--- src/rtl/reset_sequencer.sv ---
// Synchronizes async_in_rst, then releases NUM_STAGES active-low domain resets in order,
// spaced GAP_CYCLES apart; a soft request re-runs the sequence. Option: RST_SEQ_REVERSE_ASSERT_EN.
module reset_sequencer #(
  parameter int NUM_STAGES  = 3,
  parameter int GAP_CYCLES  = 4,
  parameter int SYNC_STAGES = 2,
  parameter int SOFT_HOLD   = 8
) (
  input  logic                  clk,
  input  logic                  async_in_rst,
  input  logic                  soft_rst_req,
  output logic [NUM_STAGES-1:0] rst_n_out,
  output logic                  seq_done,
  output logic                  soft_rst_ack
);

  localparam int MAX_CNT = (GAP_CYCLES > SOFT_HOLD) ? GAP_CYCLES : SOFT_HOLD;
  localparam int CW      = $clog2(MAX_CNT + 1);
  localparam int IW      = $clog2(NUM_STAGES + 1);
  localparam int SW      = SYNC_STAGES - 1;

  localparam logic [CW-1:0]         GAP_LAST  = CW'(GAP_CYCLES - 1);
  localparam logic [CW-1:0]         HOLD_LAST = CW'(SOFT_HOLD - 1);
  localparam logic [IW-1:0]         LAST_IDX  = IW'(NUM_STAGES - 1);
  localparam logic [NUM_STAGES-1:0] LSB       = NUM_STAGES'(1);

  typedef enum logic [1:0] {
    HOLD    = 2'd0,
    RELEASE = 2'd1,
    RUN     = 2'd2,
    SOFT    = 2'd3
  } state_t;

  // The FSM registers form the last synchronizer flop: they only advance once
  // the chain output is high, which puts T0 on edge SYNC_STAGES after deassert.
  logic [SW-1:0] sync_q;
  logic [SW-1:0] sync_d;
  logic          rst_sync;

  assign sync_d   = (sync_q << 1) | SW'(1);
  assign rst_sync = sync_q[SW-1];

  always_ff @(posedge clk or negedge async_in_rst) begin
    if (!async_in_rst) begin
      sync_q <= '0;
    end else begin
      sync_q <= sync_d;
    end
  end

  state_t                  state_q;
  logic [CW-1:0]           cnt_q;
  logic [IW-1:0]           idx_q;
  logic [NUM_STAGES-1:0]   rst_n_q;
  logic                    seq_done_q;
  logic                    ack_q;

  always_ff @(posedge clk or negedge async_in_rst) begin
    if (!async_in_rst) begin
      state_q    <= HOLD;
      cnt_q      <= '0;
      idx_q      <= '0;
      rst_n_q    <= '0;
      seq_done_q <= 1'b0;
      ack_q      <= 1'b0;
    end else if (!rst_sync) begin
      state_q    <= HOLD;
      cnt_q      <= '0;
      idx_q      <= '0;
      rst_n_q    <= '0;
      seq_done_q <= 1'b0;
      ack_q      <= 1'b0;
    end else begin
      ack_q <= 1'b0;
      unique case (state_q)
        HOLD: begin
          if (cnt_q == GAP_LAST) begin
            cnt_q   <= '0;
            rst_n_q <= rst_n_q | LSB;
            if (NUM_STAGES == 1) begin
              state_q <= RUN;
              idx_q   <= '0;
            end else begin
              state_q <= RELEASE;
              idx_q   <= IW'(1);
            end
          end else begin
            cnt_q <= cnt_q + CW'(1);
          end
        end

        RELEASE: begin
          if (cnt_q == GAP_LAST) begin
            cnt_q   <= '0;
            // Shifting in a one releases exactly the next bit, so order is structural.
            rst_n_q <= (rst_n_q << 1) | LSB;
            if (idx_q == LAST_IDX) begin
              state_q <= RUN;
              idx_q   <= '0;
            end else begin
              idx_q <= idx_q + IW'(1);
            end
          end else begin
            cnt_q <= cnt_q + CW'(1);
          end
        end

        RUN: begin
          if (soft_rst_req) begin
            ack_q      <= 1'b1;
            seq_done_q <= 1'b0;
            cnt_q      <= '0;
            state_q    <= SOFT;
`ifdef RST_SEQ_REVERSE_ASSERT_EN
            rst_n_q    <= rst_n_q >> 1;
            idx_q      <= LAST_IDX;
`else
            rst_n_q    <= '0;
            idx_q      <= '0;
`endif
          end else begin
            seq_done_q <= 1'b1;
          end
        end

        SOFT: begin
`ifdef RST_SEQ_REVERSE_ASSERT_EN
          // idx_q counts the bits still released; the hold only starts once bit 0 is low.
          if (idx_q != '0) begin
            if (cnt_q == GAP_LAST) begin
              cnt_q   <= '0;
              rst_n_q <= rst_n_q >> 1;
              idx_q   <= idx_q - IW'(1);
            end else begin
              cnt_q <= cnt_q + CW'(1);
            end
          end else
`endif
          if (cnt_q == HOLD_LAST) begin
            cnt_q   <= '0;
            idx_q   <= '0;
            state_q <= HOLD;
          end else begin
            cnt_q <= cnt_q + CW'(1);
          end
        end

        default: begin
          state_q <= HOLD;
          cnt_q   <= '0;
          idx_q   <= '0;
          rst_n_q <= '0;
        end
      endcase
    end
  end

  assign rst_n_out    = rst_n_q;
  assign seq_done     = seq_done_q;
  assign soft_rst_ack = ack_q;

endmodule

--- config.mk ---
export PLATFORM = ihp-sg13g2
export DESIGN_NAME = reset_sequencer
export DESIGN_NICKNAME = d
export VERILOG_FILES = /design/src/rtl/reset_sequencer.sv
export SDC_FILE = /design/constraint.sdc
export NUM_CORES = 1
export LEC_CHECK = 0
export BUFFER_PORTS_ARGS = -buffer_cell sg13g2_buf_2
export CAP_MARGIN = 10
export CELL_PAD_IN_SITES_DETAIL_PLACEMENT = 2
export CELL_PAD_IN_SITES_GLOBAL_PLACEMENT = 2
export CORE_AREA = 18 18 81 84
export DETAILED_ROUTE_END_ITERATION = 12
export DIE_AREA = 0 0 99 102
export GPL_ROUTABILITY_DRIVEN = 0
export MAX_ROUTING_LAYER = Metal4
export PLACE_DENSITY = 0.84
export SYNTH_ARGS = -nofsm -noshare
export SYNTH_HDL_FRONTEND = slang
export SYNTH_SLANG_ARGS = --single-unit
--- constraint.sdc ---
create_clock -name clk -period 0.9 [get_ports clk]
set_input_delay 0.09 -clock clk [delete_from_list [all_inputs] [get_ports clk]]
set_output_delay 0.09 -clock clk [all_outputs]
set_load 0.005 [all_outputs]
# Yosys cells after proc, flatten, opt, wreduce, memory -nomap -nowiden
# Cells that the tools add are included.
op_classes:
  add_sub_neg: 2
  n_eq_ne: 15
  muxes: 28
  n_reduce_logical: 6
ops:
  columns: ["cell", "n"]
  rows:
  - ["$mux W2", 10]
  - ["$mux W4", 4]
  - ["$pmux W2 S4", 2]
  - ["$ne A3 B3 Y1 const B", 5]
  - ["$pmux W4 S3", 1]
  - ["$reduce_and A4 Y1", 3]
  - ["$mux W3", 3]
  - ["$pmux W3 S3", 1]
  - ["$mux W1", 7]
  - ["$eq A2 B2 Y1 const B", 3]
  - ["$reduce_and A5 Y1", 1]
  - ["$add A4 B1 Y4 const B", 1]
  - ["$eq A4 B2 Y1 const B", 1]
  - ["$eq A4 B3 Y1 const B", 1]
  - ["$ne A4 B1 Y1 const B", 1]
  - ["$ne A3 B1 Y1 const B", 1]
  - ["$add A2 B1 Y2 const B", 1]
  - ["$eq A2 B1 Y1 const B", 1]
  - ["$logic_not A2 Y1", 1]
  - ["$ne A2 B1 Y1 const B", 1]
  - ["$ne A2 B2 Y1 const B", 1]
  - ["$reduce_or A2 Y1", 1]
word_totals:
  ff_bits: 14
  input_bits: 3
  out_inout_bits: 5
  wordCells: 59

# Longest topological paths before layout
# Gate-level depths: netlist of run 1.
depth:
  ltp_word: 5
  ltp_mapped: 5
  ltp_nobuf: 4

# Least setup slack after synthesis of run 1
# Ideal clock, no wire load.
synth_timing:
  path_kind: "register -> register"
  start: "reg cnt_q[0]"
  end: "reg idx_q[1]"
  setup_time_ps: 128
  t_arrival_ps: 695
  required_ps: 772
  setup_slack_ps: 76
  stages_incl_launch_ff: 6
  n_path_buf: 1
  period_less_slack_ps: 824
  cell_sequence: "dfrbpq_1 > nand3b_1 > buf_4 > nor4_2 > nand4_1 > o21ai_1"
synth_via:
  elab_chain_cells: 3
  elab_cells_between_ends: 6
  classes_between: "5 x eq/ne; 1 x reduce/logical"
synth_rtl:
  columns: ["element", "line", "text"]
  rows:
  - ["start, declared", "52", "logic [CW-1:0] cnt_q;"]
  - ["start signal, assigned", "88", "cnt_q <= cnt_q + CW'(1);"]
  - ["start signal, assigned", "104", "cnt_q <= cnt_q + CW'(1);"]
  - ["start signal, assigned", "144", "cnt_q <= cnt_q + CW'(1);"]
  - ["$eq A4 B3 Y1 or $eq A4 B2 Y1 (tied branches)", "139, 77, 93", null]
  - ["$ne A3 B3 Y1 (no line)", null, null]
  - ["$reduce_and A4 Y1 (no line) (*)", null, null]
  - ["end signal, assigned", "101", "idx_q <= idx_q + IW'(1);"]
  - ["end, declared", "53", "logic [IW-1:0] idx_q;"]
# Every way passes the cells marked *; elsewhere a longest branch is shown, timed or not.
# A chain may end at the register's enable or synchronous reset.

# Worst setup path in the final report of run 1
layout_timing:
  start: "reg cnt_q[2]"
  end: "reg idx_q[1]"
# The elaborated chain is that of the path after synthesis.

==> flow_metrics.tcl, run 1 <==
set metrics [dict create \
    critical_path.endpoint "idx_q[1]" \
    post-route-drc-count 0 \
    timing_max_transition_violations_final 0 \
    final_antenna_net_count 0 \
    clk_root_buffer_cell "sg13g2_buf_2" \
    hold_viol 0 \
    hp-class "in -> reg" \
    finished_layout_cells 103 \
    timing.critical_path.required_ns 0.96 \
    netlist-cell-type-count 26 \
    synth_nets 85 \
    violations_in_the_final_reports "negative setup slack" \
    final_layout_size_suffix_gt1_share_pct 24.27 \
    drv_fanout 0 \
    final_net_count 108 \
    initial_utilization_pct 34.07 \
    most_common_cell_after_layout_fill_and_taps_aside "sg13g2_buf_2" \
    synth-seq-cells 14 \
    yosysWarningCount 1 \
    route.top_layer_used "Metal4" \
    path_class "reg -> reg" \
    layout_worst_path_cycle_share_pct 106.0 \
    path_cells "nand3b_1 > buf_2 > nand2b_1 > a22oi_1 > o21ai_1" \
    clk-insertion-delay-late_ns 0.18 \
    startpoint "cnt_q[2]" \
    dp_hpwl_um 1992 \
    numClockSinks 14 \
    design.die.area_um2 10100 \
    cp-start-kind "flip-flop" \
    p_total_w 0.001228 \
    clk_pin_slew_worst_paths_ns 0.08 \
    vdd_ir_drop_max_mv 3.432 \
    place.detailed.instances 98 \
    run_status "complete, but fails checks" \
    layout.filler_cells 281 \
    routed_via_density 6.136 \
    cap_violations 0 \
    leakagePower_nw 156.0 \
    global_route_wire_length_before_repair_um 4471 \
    dieHeight_um 102 \
    fmax_mhz 1048 \
    grt.total_usage_pct 5.616 \
    tritoncts "built" \
    path_delay_family "simple AND/OR/NAND/NOR gates" \
    syn_inst 82 \
    grt_overflow 0 \
    slew_headroom_pct 92.45 \
    finish.utilization_pct 38.55 \
    nWellTaps 0 \
    fin_worst_skew_ns 0.004313 \
    critPathSlowestCell "sg13g2_dfrbpq_1" \
    reg2reg_setup_slack_ns -0.05 \
    area.growth.synth_to_final_pct 13.15 \
    antenna_found_initial 0 \
    worstPathArrival_ns 1.02 \
    die_outline_width_um 99 \
    routed_wirelength_um 2648 \
    synthesis.area_per_instance_um2 16.66 \
    metal3_length_um 1107 \
    rows 17 \
    setup.worst_path.end_class "flip-flop" \
    post-route-cell-area_um2 1546 \
    cts-htree-levels 1 \
    critical_path_buf_inv_count 1 \
    place_area_um2 1477 \
    port-buffer-count 7 \
    metal4WireLength_um 17 \
    postLayoutSetupSlackWorst_ns -0.05409 \
    layout.cells.most_common_list "15 x sg13g2_buf_2, 12 x sg13g2_dfrbpq_1, 8 x sg13g2_buf_1" \
    critical_path_depth 5 \
    first_global_vias 712 \
    tightest_slew_ns 0.1894 \
    worst-r2r-cell-count 5 \
    drtIter0Drc 36 \
    setup-violations-final 5 \
    max_buffers_root_to_sink 2 \
    r2r-end "idx_q[1]" \
    wl_metal2_um 1524 \
    top_level_ports 8 \
    rsz_0062_raised_after_global_routing "true" \
    antenna_cells_inserted 0 \
    drt_first_pass_iters 4 \
    route.detailed.wl_per_inst_um 25.71 \
    reg2reg_from "cnt_q[2]" \
    mappedNetlistArea_um2 1366 \
    pin_count_of_the_biggest_net_entering_global_routing 9 \
    dr_total_vias 632 \
    cts_buffers 3 \
    ys.flop_type "sg13g2_dfrbpq_1" \
    critical_path.max_stage_delay_ns 0.19 \
    design.core.area_um2 4010 \
    post-route-min-period_ns 0.9541 \
    power.density_nw_per_um2 794.6 \
    critPathMaxFanout 4 \
    synth-seq-area-share_pct 50.20 \
    cts-hold-fix-buffers 0 \
]
-- worst min path at each step --
stage | start | to | cells after the start
3_5_place_dp | soft_rst_ack | soft_rst_ack | 1
2_1_floorplan | async_in_rst | cnt_q[0] | 0
5_1_grt | soft_rst_req | soft_rst_ack | 3
3_3_place_gp | rst_n_out[2] | rst_n_out[2] | 1
6_report | soft_rst_req | soft_rst_ack | 3
4_1_cts | soft_rst_req | soft_rst_ack | 3
-- Yosys cell counts, types with 2 or more instances --
library cell	count	share of area, %
sg13g2_a21oi_1	4	2.7
sg13g2_nor3_2	2	2.4
sg13g2_nand2_1	8	4.3
sg13g2_inv_1	7	2.8
sg13g2_mux2_1	3	4.0
sg13g2_and2_1	3	2.0
sg13g2_o21ai_1	7	4.6
sg13g2_nor3_1	4	2.7
sg13g2_a22oi_1	3	2.4
sg13g2_nor2_1	8	4.3
sg13g2_and3_1	2	1.9
sg13g2_nand2b_1	3	2.0
sg13g2_a21o_1	2	1.9
sg13g2_dfrbpq_1	14	50
-- through the flow --
step	hold WS [ns]	TNS, ns	setup WS, ns
2_1_floorplan	0.1870	0	0.07621
3_3_place_gp	0.3103	0	0.02034
5_1_grt	0.1223	-0.6707	-0.1191
6_report	0.1390	-0.1365	-0.05409
3_5_place_dp	0.3156	-0.06206	-0.04092
4_1_cts	0.1262	-0.01701	-0.01701
-- cell type report --
class | instances | area, µm² | share of cell area (%)
timing repair buffer | 21 | 181.4 | 11.74
sequential | 14 | 689.5 | 44.60
multi-input combinational | 57 | 602.4 | 38.97
inverter | 7 | 38.10 | 2.465
tie | 1 | 7.258 | 0.4695
clock buffer | 3 | 27.22 | 1.761
-- power by group --
| group | switching (W) | internal, W | total (W) |
|---|---|---|---|
| logic | 0.0000821 | 0.0000642 | 0.000146 |
| clock network | 0.000127 | 0.0000674 | 0.000194 |
| registers | 0.0000153 | 0.000873 | 0.000888 |
-- state kept, by name, indices dropped and copies added, names as in the netlist --
name          flops
rst_n_out         3
cnt_q             4
rst_sync          1
state_q           2
soft_rst_ack      1
seq_done          1
idx_q             2
-- metal layers --
metal | vias up | GRT usage, %
Metal1 | 333 | -
Metal2 | 290 | 11.00
Metal3 | 9 | 5.797
Metal4 | 0 | 0
Metal5 | - | -
-- worst reg2reg max path: cells and delay by family (launching register included) --
kind / cells / stage delay, ns
buf+inv: 1 / 0.14
compound gates: 2 / 0.23
simple gates: 2 / 0.28
flops: 1 / 0.19
-- timing repair --
action,4_1_cts,5_1_grt
setup buffers,2,0
gates resized for setup,3,3
hold endpoints to repair,0,0
setup endpoints to repair,4,9
pin swaps,3,3
-- logic make-up after synthesis --
logic type	synth area share, %
xor+xnor	1.063
simple gates	25.37
mux	3.984
flops	50.20
buf+inv	6.242
compound gates	12.61
other cells	0.5313
Power figures use the tool's default switching activity.
==> run 2, diff against run 1 <==
--- a/config.mk
+++ b/config.mk
@@ -15,6 +15,8 @@
 export GPL_ROUTABILITY_DRIVEN = 0
 export MAX_ROUTING_LAYER = Metal4
 export PLACE_DENSITY = 0.84
+export REMOVE_ABC_BUFFERS = 1
+export SETUP_SLACK_MARGIN = 0.1
 export SYNTH_ARGS = -nofsm -noshare
 export SYNTH_HDL_FRONTEND = slang
 export SYNTH_SLANG_ARGS = --single-unit
==> run 2 against run 1 <==
The run still ends with negative setup slack unresolved. Flip-flop and latch count did not move. Critical path depth did not move. Fmax hardly changed. Count of clock-buffer cells in the layout is the same. Core utilization up 3.8 points. Via count increased by 9.8%. Combinational power grew 31%. Wire length grew 19%. Global-route usage grew 0.94 points. First-iteration DRC count grew 89%. Critical path type unchanged. Largest power group unchanged.
==> flow_metrics.tcl, run 2 (same netlist as run 1, synthesis figures left out) <==
set metrics [dict create \
    antenna_cells_inserted 0 \
    regMostFlops "cnt_q" \
    tightest_slew_ns 0.1852 \
    pre_cts_slack_ns -0.007326 \
    pin_count_of_the_biggest_net_entering_global_routing 9 \
    p_total_w 0.001287 \
    routed_wirelength_um 3151 \
    layout_worst_path_cycle_share_pct 106.1 \
    nWellTaps 0 \
    route.top_layer_used "Metal4" \
    startpoint "cnt_q[2]" \
    power.density_nw_per_um2 758.8 \
    grt_overflow 0 \
    reg2reg_setup_slack_ns -0.05 \
    post-route-min-period_ns 0.9550 \
    die_outline_width_um 99 \
    vdd_ir_drop_max_mv 4.635 \
    global_route_wire_length_before_repair_um 5047 \
    area.growth.synth_to_final_pct 24.17 \
    clk-insertion-delay-late_ns 0.18 \
    cts-hold-fix-buffers 0 \
    setup.worst_path.end_class "flip-flop" \
    postLayoutSetupSlackWorst_ns -0.05495 \
    fmax_mhz 1047 \
    r2r-end "state_q[0]" \
    cts_buffers 3 \
    design.core.area_um2 4010 \
    timing_max_transition_violations_final 0 \
    rows 17 \
    cap_violations 0 \
    critical_path.endpoint "state_q[0]" \
    tritoncts "built" \
    most_common_cell_after_layout_fill_and_taps_aside "sg13g2_buf_2" \
    violations_in_the_final_reports "negative setup slack" \
    clk_pin_slew_worst_paths_ns 0.08 \
    reg2reg_from "cnt_q[2]" \
    clk_root_buffer_cell "sg13g2_buf_2" \
    metal4WireLength_um 15 \
    place_area_um2 1473 \
    run_status "complete, but fails checks" \
    worst-r2r-cell-count 5 \
    critPathMaxFanout 3 \
    wl_metal2_um 2023 \
    initial_utilization_pct 34.07 \
    post-route-cell-area_um2 1696 \
    path_class "reg -> reg" \
    route.detailed.wl_per_inst_um 28.39 \
    numClockSinks 14 \
    hold_viol 0 \
    largest_register_ffs 4 \
    hp-class "in -> async" \
    grt.total_usage_pct 6.551 \
    slew_headroom_pct 92.61 \
    dp_hpwl_um 2207 \
    design.die.area_um2 10100 \
    setup-violations-final 3 \
    rsz_0062_raised_after_global_routing "true" \
    cts-htree-levels 1 \
    cp-start-kind "flip-flop" \
    routed_via_density 6.252 \
    drt_first_pass_iters 4 \
    max_buffers_root_to_sink 2 \
    antenna_found_initial 0 \
    top_level_ports 8 \
    drv_fanout 0 \
    layout.filler_cells 275 \
    final_layout_size_suffix_gt1_share_pct 35.14 \
    leakagePower_nw 150.4 \
    fin_worst_skew_ns 0.0009160 \
    worstPathArrival_ns 1.01 \
    final_net_count 116 \
    timing.critical_path.required_ns 0.96 \
    drtIter0Drc 68 \
    final_antenna_net_count 0 \
    dr_total_vias 694 \
    port-buffer-count 7 \
    layout.cells.most_common_list "17 x sg13g2_buf_2, 10 x sg13g2_buf_1, 9 x sg13g2_dfrbpq_1" \
    holdWs_ns 0.1595 \
    metal3_length_um 1111 \
    dieHeight_um 102 \
    first_global_vias 709 \
    post-route-drc-count 0 \
]
-- run 2: worst min-delay path by stage --
stage,startpoint,to,cells past startpoint
6_report,async_in_rst,cnt_q[1],1
5_1_grt,async_in_rst,cnt_q[1],1
4_1_cts,soft_rst_req,soft_rst_ack,3
3_5_place_dp,soft_rst_ack,soft_rst_ack,1
3_3_place_gp,rst_n_out[2],rst_n_out[2],1
2_1_floorplan,async_in_rst,cnt_q[0],0
-- run 2: critical path, stage by stage, from the launching register on --
cell	delay, ns
sg13g2_dfrbpq_2	0.21
sg13g2_nand3b_1	0.16
sg13g2_nor4_2	0.23
sg13g2_buf_1	0.13
sg13g2_a21oi_2	0.03
sg13g2_o21ai_1	0.08
-- run 2: timing repair --
action | 4_1_cts | 5_1_grt
pin swaps | 9 | 5
gates resized for setup | 13 | 10
setup endpoints to repair | 12 | 12
gates cloned | 0 | 0
setup buffers | 10 | 1
-- run 2: power by group --
| part | internal, W | switching (W) | total (W) |
|---|---|---|---|
| Clock | 0.0000676 | 0.000132 | 0.000200 |
| Combinational | 0.0000962 | 0.0000952 | 0.000191 |
| Sequential | 0.000873 | 0.0000224 | 0.000896 |
-- run 2: area by class of cell --
class | instances | area [µm²] | share of cell area (%)
tie | 1 | 7.258 | 0.4278
sequential | 14 | 694.9 | 40.96
clock buffer | 3 | 27.22 | 1.604
inverter | 7 | 39.92 | 2.353
multi-input combinational | 57 | 618.7 | 36.47
timing repair buffer | 29 | 308.4 | 18.18
-- run 2: per-stage QoR --
step	std cells	util, %	TNS [ns]
2_1_floorplan	79	-	-0.01658
6_report	111	42.31	-0.1012
5_1_grt	111	42.31	-0.4881
4_1_cts	110	41.04	0
3_3_place_gp	97	36.74	0
3_5_place_dp	97	36.74	-0.008756
-- run 2: per-layer routing --
metal / vias up / GRT usage [%]
Metal5: - / -
Metal2: 340 / 14.01
Metal1: 350 / -
Metal4: 0 / 0
Metal3: 4 / 5.834
